==> config.mk <==
export PLATFORM = asap7
export DESIGN_NAME = ad4008_responder_flat
export DESIGN_NICKNAME = d
export VERILOG_FILES = /design/src/rtl/ad4008_pkg.sv /design/src/rtl/ad4008_responder_if.sv /design/src/rtl/ad4008_edge_sync.sv /design/src/rtl/ad4008_responder.sv /design/src/flat_wrapper.sv
export SDC_FILE = /design/constraint.sdc
export NUM_CORES = 1
export LEC_CHECK = 0
export BUFFER_PORTS_ARGS = -buffer_cell BUFx4_ASAP7_75t_R
export CORE_MARGIN = 1.5
export CORE_UTILIZATION = 46
export CORNER = TC
export DETAILED_ROUTE_END_ITERATION = 6
export PLACE_DENSITY = 0.78
export SYNTH_ARGS = -nofsm -noshare
export SYNTH_HDL_FRONTEND = slang
export SYNTH_SLANG_ARGS = --single-unit
export TNS_END_PERCENT = 30
==> constraint.sdc <==
# times in ps, capacitances in fF
create_clock -name clk -period 250 [get_ports clk]
set_input_delay 0 -clock clk [delete_from_list [all_inputs] [get_ports clk]]
set_output_delay 0 -clock clk [all_outputs]
set_load 10 [all_outputs]
==> src/rtl/ad4008_pkg.sv <==
// ---------------------------------------------------------------------------
// ad4008_pkg
// Shared definitions for the AD4008 serial-interface responder.
//   state_e           : responder FSM states
//   ADC_WIDTH_DEFAULT : default conversion word width
//   STATUS_BITS       : extra bits appended per frame when the status
//                       option (AD4008_RESPONDER_STATUS_EN) is built in
// ---------------------------------------------------------------------------
package ad4008_pkg;

    typedef enum logic [1:0] {
        StIdle,
        StConvert,
        StWaitLow,
        StShift
    } state_e;

    localparam int unsigned ADC_WIDTH_DEFAULT = 16;
    localparam int unsigned STATUS_BITS       = 2;

endpackage

==> src/rtl/ad4008_responder_if.sv <==
// ---------------------------------------------------------------------------
// ad4008_responder_if
// Bundles the sample valid/ready port, the 3-wire ADC link and the status
// outputs of the AD4008 responder.
//   master : fabric + reader side (drives sample_data/valid, cnv, sck)
//   slave  : responder side (drives sample_ready, sdo, busy, pulses)
// ---------------------------------------------------------------------------
interface ad4008_responder_if #(
    parameter int unsigned ADC_WIDTH = 16
);
    logic [ADC_WIDTH-1:0] sample_data;
    logic                 sample_valid;
    logic                 sample_ready;
    logic                 cnv;
    logic                 sck;
    logic                 sdo;
    logic                 busy;
    logic                 stale_pulse;
    logic                 abort_pulse;

    modport master (
        output sample_data, sample_valid, cnv, sck,
        input  sample_ready, sdo, busy, stale_pulse, abort_pulse
    );

    modport slave (
        input  sample_data, sample_valid, cnv, sck,
        output sample_ready, sdo, busy, stale_pulse, abort_pulse
    );
endinterface

==> src/rtl/ad4008_edge_sync.sv <==
// ---------------------------------------------------------------------------
// ad4008_edge_sync
// Multi-flop synchronizer for an asynchronous input plus one edge-detect
// register behind the last stage.
//   clk, aresetn : clock, async active-low reset
//   i_async      : asynchronous input
//   o_level      : synchronized level (last stage)
//   o_rise       : one-cycle pulse on a synchronized rising edge
//   o_fall       : one-cycle pulse on a synchronized falling edge
// ---------------------------------------------------------------------------
module ad4008_edge_sync #(
    parameter int unsigned SYNC_STAGES = 2
) (
    input  logic clk,
    input  logic aresetn,
    input  logic i_async,
    output logic o_level,
    output logic o_rise,
    output logic o_fall
);
    logic [SYNC_STAGES-1:0] r_sync;
    logic                   r_prev;

    always_ff @(posedge clk or negedge aresetn) begin
        if (!aresetn) begin
            r_sync <= '0;
            r_prev <= 1'b0;
        end else begin
            r_sync <= {r_sync[SYNC_STAGES-2:0], i_async};
            r_prev <= r_sync[SYNC_STAGES-1];
        end
    end

    assign o_level = r_sync[SYNC_STAGES-1];
    assign o_rise  = r_sync[SYNC_STAGES-1] & ~r_prev;
    assign o_fall  = ~r_sync[SYNC_STAGES-1] & r_prev;
endmodule

==> src/rtl/ad4008_responder.sv <==
// ---------------------------------------------------------------------------
// ad4008_responder
// Converter end of an AD4008 3-wire link (cnv, sck in; sdo out), serving
// words supplied by fabric through a one-entry valid/ready buffer. cnv and
// sck are oversampled by clk.
//   clk     : system clock
//   aresetn : asynchronous active-low reset
//   bus     : ad4008_responder_if.slave (sample port, cnv/sck/sdo, busy,
//             stale_pulse, abort_pulse)
// Build option: define AD4008_RESPONDER_STATUS_EN to append a stale bit and
// an even-parity bit after the data LSB of every frame.
// ---------------------------------------------------------------------------
module ad4008_responder
    import ad4008_pkg::*;
#(
    parameter int unsigned ADC_WIDTH   = ADC_WIDTH_DEFAULT,
    parameter int unsigned CONV_CYCLES = 15,
    parameter int unsigned SYNC_STAGES = 2
) (
    input logic               clk,
    input logic               aresetn,
    ad4008_responder_if.slave bus
);
`ifdef AD4008_RESPONDER_STATUS_EN
    localparam int unsigned FRAME_BITS = ADC_WIDTH + STATUS_BITS;
`else
    localparam int unsigned FRAME_BITS = ADC_WIDTH;
`endif
    localparam int unsigned BIT_CNT_W  = $clog2(FRAME_BITS);
    localparam int unsigned CONV_CNT_W = (CONV_CYCLES > 1) ? $clog2(CONV_CYCLES) : 1;

    // Synchronized inputs
    logic w_cnv_level, w_cnv_rise, w_cnv_fall;
    logic w_sck_level, w_sck_rise, w_sck_fall;
    logic w_unused_edges;

    ad4008_edge_sync #(
        .SYNC_STAGES (SYNC_STAGES)
    ) u_cnv_sync (
        .clk     (clk),
        .aresetn (aresetn),
        .i_async (bus.cnv),
        .o_level (w_cnv_level),
        .o_rise  (w_cnv_rise),
        .o_fall  (w_cnv_fall)
    );

    ad4008_edge_sync #(
        .SYNC_STAGES (SYNC_STAGES)
    ) u_sck_sync (
        .clk     (clk),
        .aresetn (aresetn),
        .i_async (bus.sck),
        .o_level (w_sck_level),
        .o_rise  (w_sck_rise),
        .o_fall  (w_sck_fall)
    );

    // Only cnv level/rise and sck fall drive the protocol.
    assign w_unused_edges = ^{w_cnv_fall, w_sck_level, w_sck_rise};

    // State
    state_e                  r_state;
    logic [ADC_WIDTH-1:0]    r_word;
    logic                    r_fresh;
    logic [FRAME_BITS-1:0]   r_shift;
    logic [BIT_CNT_W-1:0]    r_bit_cnt;
    logic [CONV_CNT_W-1:0]   r_conv_cnt;
    logic                    r_sdo;
    logic                    r_busy;
    logic                    r_stale_pulse;
    logic                    r_abort_pulse;

    logic                    w_capture;
    logic                    w_handshake;
    logic [FRAME_BITS-1:0]   w_frame_word;

    // A new conversion may start from IDLE or by cutting a frame short.
    assign w_capture   = w_cnv_rise && ((r_state == StIdle) || (r_state == StShift));
    assign w_handshake = bus.sample_valid && bus.sample_ready;

`ifdef AD4008_RESPONDER_STATUS_EN
    // Stale bit is set when the buffer holds no fresh word at capture.
    assign w_frame_word = {r_word, ~r_fresh, ^r_word};
`else
    assign w_frame_word = r_word;
`endif

    // One-entry buffer; on a handshake/capture collision the capture takes
    // the old word (via w_frame_word) and the incoming word stays fresh.
    always_ff @(posedge clk or negedge aresetn) begin
        if (!aresetn) begin
            r_word  <= '0;
            r_fresh <= 1'b0;
        end else if (w_handshake) begin
            r_word  <= bus.sample_data;
            r_fresh <= 1'b1;
        end else if (w_capture) begin
            r_fresh <= 1'b0;
        end
    end

    always_ff @(posedge clk or negedge aresetn) begin
        if (!aresetn) begin
            r_state       <= StIdle;
            r_shift       <= '0;
            r_bit_cnt     <= '0;
            r_conv_cnt    <= '0;
            r_sdo         <= 1'b0;
            r_busy        <= 1'b0;
            r_stale_pulse <= 1'b0;
            r_abort_pulse <= 1'b0;
        end else begin
            r_stale_pulse <= 1'b0;
            r_abort_pulse <= 1'b0;
            if (w_capture) begin
                r_shift       <= w_frame_word;
                r_stale_pulse <= ~r_fresh;
                r_abort_pulse <= (r_state == StShift);
                r_conv_cnt    <= CONV_CNT_W'(CONV_CYCLES - 1);
                r_busy        <= 1'b1;
                r_sdo         <= 1'b0;
                r_state       <= StConvert;
            end else begin
                unique case (r_state)
                    StIdle: begin
                        r_sdo <= 1'b0;
                    end
                    StConvert: begin
                        if (r_conv_cnt == '0) begin
                            r_busy <= 1'b0;
                            if (w_cnv_level) begin
                                r_state <= StWaitLow;
                            end else begin
                                r_sdo     <= r_shift[FRAME_BITS-1];
                                r_bit_cnt <= BIT_CNT_W'(FRAME_BITS - 1);
                                r_state   <= StShift;
                            end
                        end else begin
                            r_conv_cnt <= r_conv_cnt - CONV_CNT_W'(1);
                        end
                    end
                    StWaitLow: begin
                        if (!w_cnv_level) begin
                            r_sdo     <= r_shift[FRAME_BITS-1];
                            r_bit_cnt <= BIT_CNT_W'(FRAME_BITS - 1);
                            r_state   <= StShift;
                        end
                    end
                    StShift: begin
                        if (w_sck_fall) begin
                            if (r_bit_cnt == '0) begin
                                // Fall past the last bit ends the frame.
                                r_sdo   <= 1'b0;
                                r_state <= StIdle;
                            end else begin
                                r_shift   <= {r_shift[FRAME_BITS-2:0], 1'b0};
                                r_sdo     <= r_shift[FRAME_BITS-2];
                                r_bit_cnt <= r_bit_cnt - BIT_CNT_W'(1);
                            end
                        end
                    end
                    default: begin
                        r_state <= StIdle;
                    end
                endcase
            end
        end
    end

    assign bus.sample_ready = ~r_fresh | w_capture;
    assign bus.sdo          = r_sdo;
    assign bus.busy         = r_busy;
    assign bus.stale_pulse  = r_stale_pulse;
    assign bus.abort_pulse  = r_abort_pulse;
endmodule

==> src/flat_wrapper.sv <==
// flat-port wrapper written by rule: the top's interface ports become plain ports
module ad4008_responder_flat import ad4008_pkg::*;
#(
    parameter int unsigned ADC_WIDTH   = ADC_WIDTH_DEFAULT,
    parameter int unsigned CONV_CYCLES = 15,
    parameter int unsigned SYNC_STAGES = 2
)
  (clk, aresetn, bus_sample_data, bus_sample_valid, bus_cnv, bus_sck, bus_sample_ready, bus_sdo, bus_busy, bus_stale_pulse, bus_abort_pulse);
  ad4008_responder_if #(.ADC_WIDTH(ADC_WIDTH)) bus_i ();
  input logic clk;
  input logic aresetn;
  input wire logic [$bits(bus_i.sample_data)-1:0] bus_sample_data;
  input wire logic [$bits(bus_i.sample_valid)-1:0] bus_sample_valid;
  input wire logic [$bits(bus_i.cnv)-1:0] bus_cnv;
  input wire logic [$bits(bus_i.sck)-1:0] bus_sck;
  output wire logic [$bits(bus_i.sample_ready)-1:0] bus_sample_ready;
  output wire logic [$bits(bus_i.sdo)-1:0] bus_sdo;
  output wire logic [$bits(bus_i.busy)-1:0] bus_busy;
  output wire logic [$bits(bus_i.stale_pulse)-1:0] bus_stale_pulse;
  output wire logic [$bits(bus_i.abort_pulse)-1:0] bus_abort_pulse;
  assign bus_i.sample_data = bus_sample_data;
  assign bus_i.sample_valid = bus_sample_valid;
  assign bus_i.cnv = bus_cnv;
  assign bus_i.sck = bus_sck;
  assign bus_sample_ready = bus_i.sample_ready;
  assign bus_sdo = bus_i.sdo;
  assign bus_busy = bus_i.busy;
  assign bus_stale_pulse = bus_i.stale_pulse;
  assign bus_abort_pulse = bus_i.abort_pulse;
  ad4008_responder #(.ADC_WIDTH(ADC_WIDTH), .CONV_CYCLES(CONV_CYCLES), .SYNC_STAGES(SYNC_STAGES)) u_core (.clk(clk), .aresetn(aresetn), .bus(bus_i));
endmodule
==> results of run 1 <==
## worst max path at each step
stage / start / to / slack (ps) / cells after the start
2_1_floorplan: u_core.r_state[1] / u_core.r_shift[14] / 1 / 6
3_3_place_gp: u_core.r_state[0] / u_core.r_shift[14] / 5 / 5
5_1_grt: u_core.r_state[0] / bus_sample_ready / -15 / 5
3_5_place_dp: u_core.r_state[0] / u_core.r_word[11] / 1 / 6
4_1_cts: u_core.r_state[0] / u_core.r_word[2] / -3 / 7
6_report: u_core.r_state[0] / u_core.r_word[4] / -9 / 7
## critical path, delay by kind of cell (launching register included)
kind / cells / cell delay [ps]
AOI/OAI and AO/OA: 2 / 48
xor gates and xnor gates: 1 / 28
buffers and inverters: 3 / 70
DFF: 1 / 69
and+or+nand+nor: 1 / 27
## flip-flops by register name (all words and copies together) (netlist names), 2 cells and up
register                  count
u_core.r_state                2
u_core.r_word                16
u_core.r_shift               16
u_core.r_bit_cnt              4
u_core.u_sck_sync.r_sync      2
u_core.r_conv_cnt             4
u_core.u_cnv_sync.r_sync      2
## what timing repair did
action,CTS,global route
pin swaps,5,22
resized for setup,5,6
hold endpoints to repair,72,12
hold buffers,48,2
setup endpoints to repair,31,37
setup buffers,11,2
gates cloned,0,1
## logic make-up (layout without fill, tap and decap cells)
logic type,Yosys count,in the layout
compound gates,74,74
xor+xnor,3,3
buf+inv,57,161
flops,53,53
other cells,1,53
simple gates,82,82
## routing by layer
layer	share of wire, %	routed length, um	global-route usage [%]
M2	36	295	15.4
M3	52	431	14.1
M4	9.4	77	1.60
M5	2.2	18	1.62
M6	0	0	0
M7	0	0	0
## cell type report
cell class              instances  share of cell area (%)
clock buffers                   7                   0.944
clock inverters                 1                   0.162
inverters                      38                    3.10
multi-input cells             159                    31.3
flip-flops and latches         53                    37.2
well taps                      68                    3.67
tie cells                      53                    4.29
repair buffers                115                    19.4
## power breakdown
part           leakage [uW]  switching [uW]  internal [uW]  total, uW
Clock              0.000580            77.6           30.3        108
Sequential          0.00952            63.2            375        438
Combinational        0.0300             310            335        645
Total                0.0401             451            740       1190
## cell usage in the layout, fill, tap and decap left out, types with 4 or more instances in the layout
| cell | n |
|---|---|
| AOI21x1 | 16 |
| DFFASRHQNx1 | 53 |
| AND2x2 | 6 |
| TIEHIx1 | 53 |
| AO21x1 | 36 |
| OR4x1 | 4 |
| AND4x1 | 18 |
| AND3x1 | 33 |
| INVx1 | 37 |
| OAI21x1 | 6 |
| BUFx2 | 57 |
| BUFx6f | 10 |
| BUFx4 | 24 |
| BUFx3 | 29 |
| OR3x1 | 6 |
## per-stage QoR
stage | instances | setup WS [ps]
after floorplan | 322 | 1.23
after global placement | 422 | 4.80
after detailed placement | 422 | 1.00
after CTS | 489 | -2.61
after global routing | 494 | -15.3
final | 494 | -8.52
==> results.json, run 1 <==
{
  "synth.most_common_cell": "DFFASRHQNx1",
  "dp_hpwl_um": 518,
  "cts_sinks": 53,
  "postPlaceCellArea_um2": 48.2,
  "grt_max_degree": 54,
  "synth-async-reset-ratio_pct": 100,
  "die_w_um": 12.4,
  "max_stage_delay_ps": 69,
  "r2r_slack_ps": -9,
  "worstSetupEndpointType": "flop",
  "clock_latency_ps": 59,
  "ant_nets": 0,
  "r2r-start": "u_core.r_state[0]",
  "wl_per_cell_um": 1.66,
  "drc_errors": 0,
  "worstRegToRegCells": 7,
  "critPathSlowestCell": "DFFASRHQNx1",
  "setup_violations": 29,
  "areaGrowthSynthToFinish_pct": 33.2,
  "io_pins": 26,
  "drive_gt1_share_pct": 35.9,
  "fin_crit_sh_pct": 103,
  "cts_tree": "built",
  "grt_pass1_vias": 2907,
  "startpoint_type": "flop",
  "synth_xor_area_share_pct": 1.22,
  "required_ps": 293,
  "min_path_type": "in2reg",
  "via_per_inst": 6.27,
  "io_buffer_count": 25,
  "root_buffer": "BUFx2",
  "outcome": "complete, but fails checks",
  "crit_fanout": 5,
  "fin_tns_setup_ps": -116,
  "violations": "negative setup slack",
  "timing.slew.headroom_pct": 25.8,
  "cts_buffer_depth": 2,
  "nFillCells": 380,
  "fmaxAchievable_mhz": 3870,
  "fin_crit_ps": 259,
  "p_leak_uw": 0.0401,
  "reg2reg_to": "u_core.r_word[4]",
  "initial_utilization_pct": 47.3,
  "cts-buffers-inserted": 5,
  "synth_top_cell_area_share_pct": 49.5,
  "worstMarginPinSlew_ps": 238,
  "syn_inst": 270,
  "h-tree-depth": 2,
  "fin_total_pwr_uw": 1190,
  "p_per_area_nw_per_um2": 22000,
  "ys.flop_type": "DFFASRHQNx1",
  "synthesis.area_um2": 40.6,
  "wirelength_um": 822,
  "vdd_drop_max_mv": 6.79,
  "slew_violations": 0,
  "maxCapViolations": 0,
  "synth_area_leaders": "DFFASRHQNx1, AO21x1, AND3x1, AOI21x1, AND4x1",
  "worstHoldStart": "bus_sample_valid",
  "clk_pin_slew_ps": 49,
  "design_area_um2": 54.1,
  "ys_seq_area_share_pct": 49.5,
  "overflow": 0,
  "fin_util_pct": 63.1,
  "synth.avg_cell_area_um2": 0.150,
  "cp_cell_sequence": "BUFx3 -> XNOR2x1 -> AO31x2 -> BUFx3 -> BUFx3 -> AND3x1 -> AO21x1",
  "whs_ps": 3.32,
  "first_iter_violations": 77,
  "antenna_cells": 0,
  "multi_input_area_um2": 16.9,
  "synth_warnings": 1,
  "yosys.area.top_type": "DFFASRHQNx1",
  "synthSimpleGateAreaFrac_pct": 19.4,
  "dieArea_um2": 154,
  "synth_seq_cells": 53,
  "setup_slack_ps": -8.52,
  "synthTopCellsByCount": "DFFASRHQNx1, INVx1, AO21x1, AND3x1, AND4x1",
  "fin_nets": 446,
  "hold_depth": 4,
  "core_area_um2": 85.8,
  "grtUsageTotal_pct": 6.72,
  "rows": 34,
  "dr.pass1.iters": 4,
  "die_h_um": 12.4,
  "holdPathEnd": "u_core.r_word[10]",
  "synth_comb_area_leader": "compound AO/OA/AOI/OAI gates",
  "path_common_cell": "BUFx3",
  "vias": 3099,
  "synth_compound_area_share_pct": 20.8,
  "synth_fa_ha_area_share_pct": 0,
  "grt_pass1_wl_mm": 1.36,
  "hold_violations": 0,
  "register_area_um2": 20.1,
  "gp_congestion": 0.517,
  "arrival_ps": 301,
  "skew_ps": 6.51,
  "crit_type": "reg2reg",
  "synth.distinct_cells": 38,
  "rsz0062_at_grt": "yes"
}
Power figures use the tool's default switching activity.
==> run 2, diff against run 1 <==
--- a/config.mk
+++ b/config.mk
@@ -11,6 +11,7 @@
 export CORNER = TC
 export DETAILED_ROUTE_END_ITERATION = 6
 export PLACE_DENSITY = 0.78
+export REMOVE_ABC_BUFFERS = 1
 export SYNTH_ARGS = -nofsm -noshare
 export SYNTH_HDL_FRONTEND = slang
 export SYNTH_SLANG_ARGS = --single-unit
==> results.json, run 2 (same netlist as run 1, synthesis figures left out) <==
{
  "antenna_cells": 0,
  "clk_pin_slew_ps": 46,
  "clock_latency_ps": 59,
  "required_ps": 292,
  "root_buffer": "BUFx2",
  "p_per_area_nw_per_um2": 22000,
  "hold_violations": 0,
  "outcome": "complete, but fails checks",
  "drc_errors": 0,
  "io_pins": 26,
  "initial_utilization_pct": 47.3,
  "via_per_inst": 6.21,
  "vias": 3057,
  "fin_crit_ps": 262,
  "areaGrowthSynthToFinish_pct": 33.2,
  "layout_commonest_cell": "BUFx2",
  "placed_cells": 425,
  "grt_pass1_vias": 2848,
  "grt_pass1_wl_mm": 1.34,
  "timing.slew.headroom_pct": 24.1,
  "rsz0062_at_grt": "yes",
  "wl_per_cell_um": 1.62,
  "dr_wl_m3_um": 424,
  "whs_ps": 6.99,
  "arrival_ps": 304,
  "dp_hpwl_um": 511,
  "grt_max_degree": 54,
  "die_h_um": 12.4,
  "overflow": 0,
  "dr.pass1.iters": 4,
  "cts_tree": "built",
  "fin_nets": 444,
  "cts_buffer_depth": 2,
  "register_area_um2": 20.1,
  "ant_nets": 0,
  "reg2reg_to": "u_core.r_shift[11]",
  "crit_type": "reg2reg",
  "cts-buffers-inserted": 5,
  "worstMarginPinSlew_ps": 243,
  "violations": "negative setup slack",
  "drive_gt1_share_pct": 35.8,
  "die_w_um": 12.4,
  "wl_m4_um": 62,
  "crit_fanout": 11,
  "setup_violations": 17,
  "slew_violations": 0,
  "startpoint_type": "flop",
  "worstRegToRegCells": 6,
  "p_leak_uw": 0.0403,
  "grtUsageTotal_pct": 6.59,
  "skew_ps": 6.23,
  "fin_crit_sh_pct": 105,
  "largestRegisters": "u_core.r_shift x16, u_core.r_word x16",
  "nFillCells": 397,
  "startpoint": "u_core.r_state[1]",
  "vdd_drop_max_mv": 6.85,
  "multi_input_area_um2": 16.9,
  "gp_congestion": 0.529,
  "m2_length_um": 283,
  "io_buffer_count": 25,
  "r2r_slack_ps": -12,
  "worstSetupEndpointType": "flop",
  "dieArea_um2": 154,
  "endpoint": "u_core.r_shift[11]",
  "wirelength_um": 796,
  "min_path_type": "in2reg",
  "rows": 34,
  "r2r-start": "u_core.r_state[1]",
  "cts_sinks": 53,
  "final_cell_mix": "BUFx2, DFFASRHQNx1, TIEHIx1, INVx1, AO21x1",
  "h-tree-depth": 2,
  "fmaxAchievable_mhz": 3810,
  "maxCapViolations": 0,
  "first_iter_violations": 143,
  "core_area_um2": 85.8,
  "fin_cells": 492,
  "setup_slack_ps": -12.3
}
==> run 2: final cells by class <==
type	count	share of cell area [%]
inverter	38	3.13
multi-input combinational	159	31.3
clock buffer	7	0.943
clock inverter	1	0.162
tap	68	3.67
timing repair buffer	113	19.4
tie	53	4.29
sequential	53	37.1
==> run 2: worst min-delay path by stage <==
stage               cells after the start                          end           startpoint  slack, ps
floorplan                               0       u_core.bus.abort_pulse              aresetn        -21
global placement                        1  u_core.u_cnv_sync.r_sync[0]              bus_cnv         13
detailed placement                      1  u_core.u_cnv_sync.r_sync[0]              bus_cnv         13
CTS                                     4            u_core.r_word[11]     bus_sample_valid          4
global route                            5            u_core.r_word[10]  bus_sample_data[10]          4
finish                                  5            u_core.r_word[14]  bus_sample_data[14]          7
==> run 2: metrics by stage <==
step	worst slack, ps	setup TNS [ps]	instance area, um^2	util (%)	total power, uW
after CTS	-9.27	-119	53.8	62.8	1180
after detailed placement	-3.84	-28.6	48.4	56.5	1020
after floorplan	-68.5	-2152	40.9	-	865
final	-12.3	-170	54.1	63.1	1190
after global placement	-1.04	-1.83	48.4	56.5	1010
after global routing	-17.9	-279	54.1	63.1	1230
==> run 2: repair_timing <==
action | 4_1_cts | 5_1_grt
pin swaps | 5 | 5
endpoints found under the hold margin | 72 | 0
setup buffers | 6 | 0
endpoints found under the setup margin | 31 | 34
hold buffers | 52 | 0
cloned | 1 | 0
resized for setup | 8 | 7
==> run 2: critical path: stages, from the launching register on <==
cell and delay, ps:
DFFASRHQNx1 74, BUFx3 29, XOR2x2 28, OR3x2 50, BUFx6f 29, AO21x1 23, AOI21x1 12
==> run 2: layer usage <==
metal | track usage, % | part of all wire, % | vias up
M3 | 13.9 | 53 | 167
M7 | 0 | 0 | -
M4 | 1.36 | 7.8 | 16
M2 | 14.7 | 36 | 1693
M6 | 0 | 0 | 0
M1 | - | - | 1181
M5 | 2.16 | 3.1 | 0
==> run 2: where the power goes <==
group / switching, uW / internal [uW]
clock network: 78.5 / 30.3
registers: 61.8 / 375
logic: 309 / 334
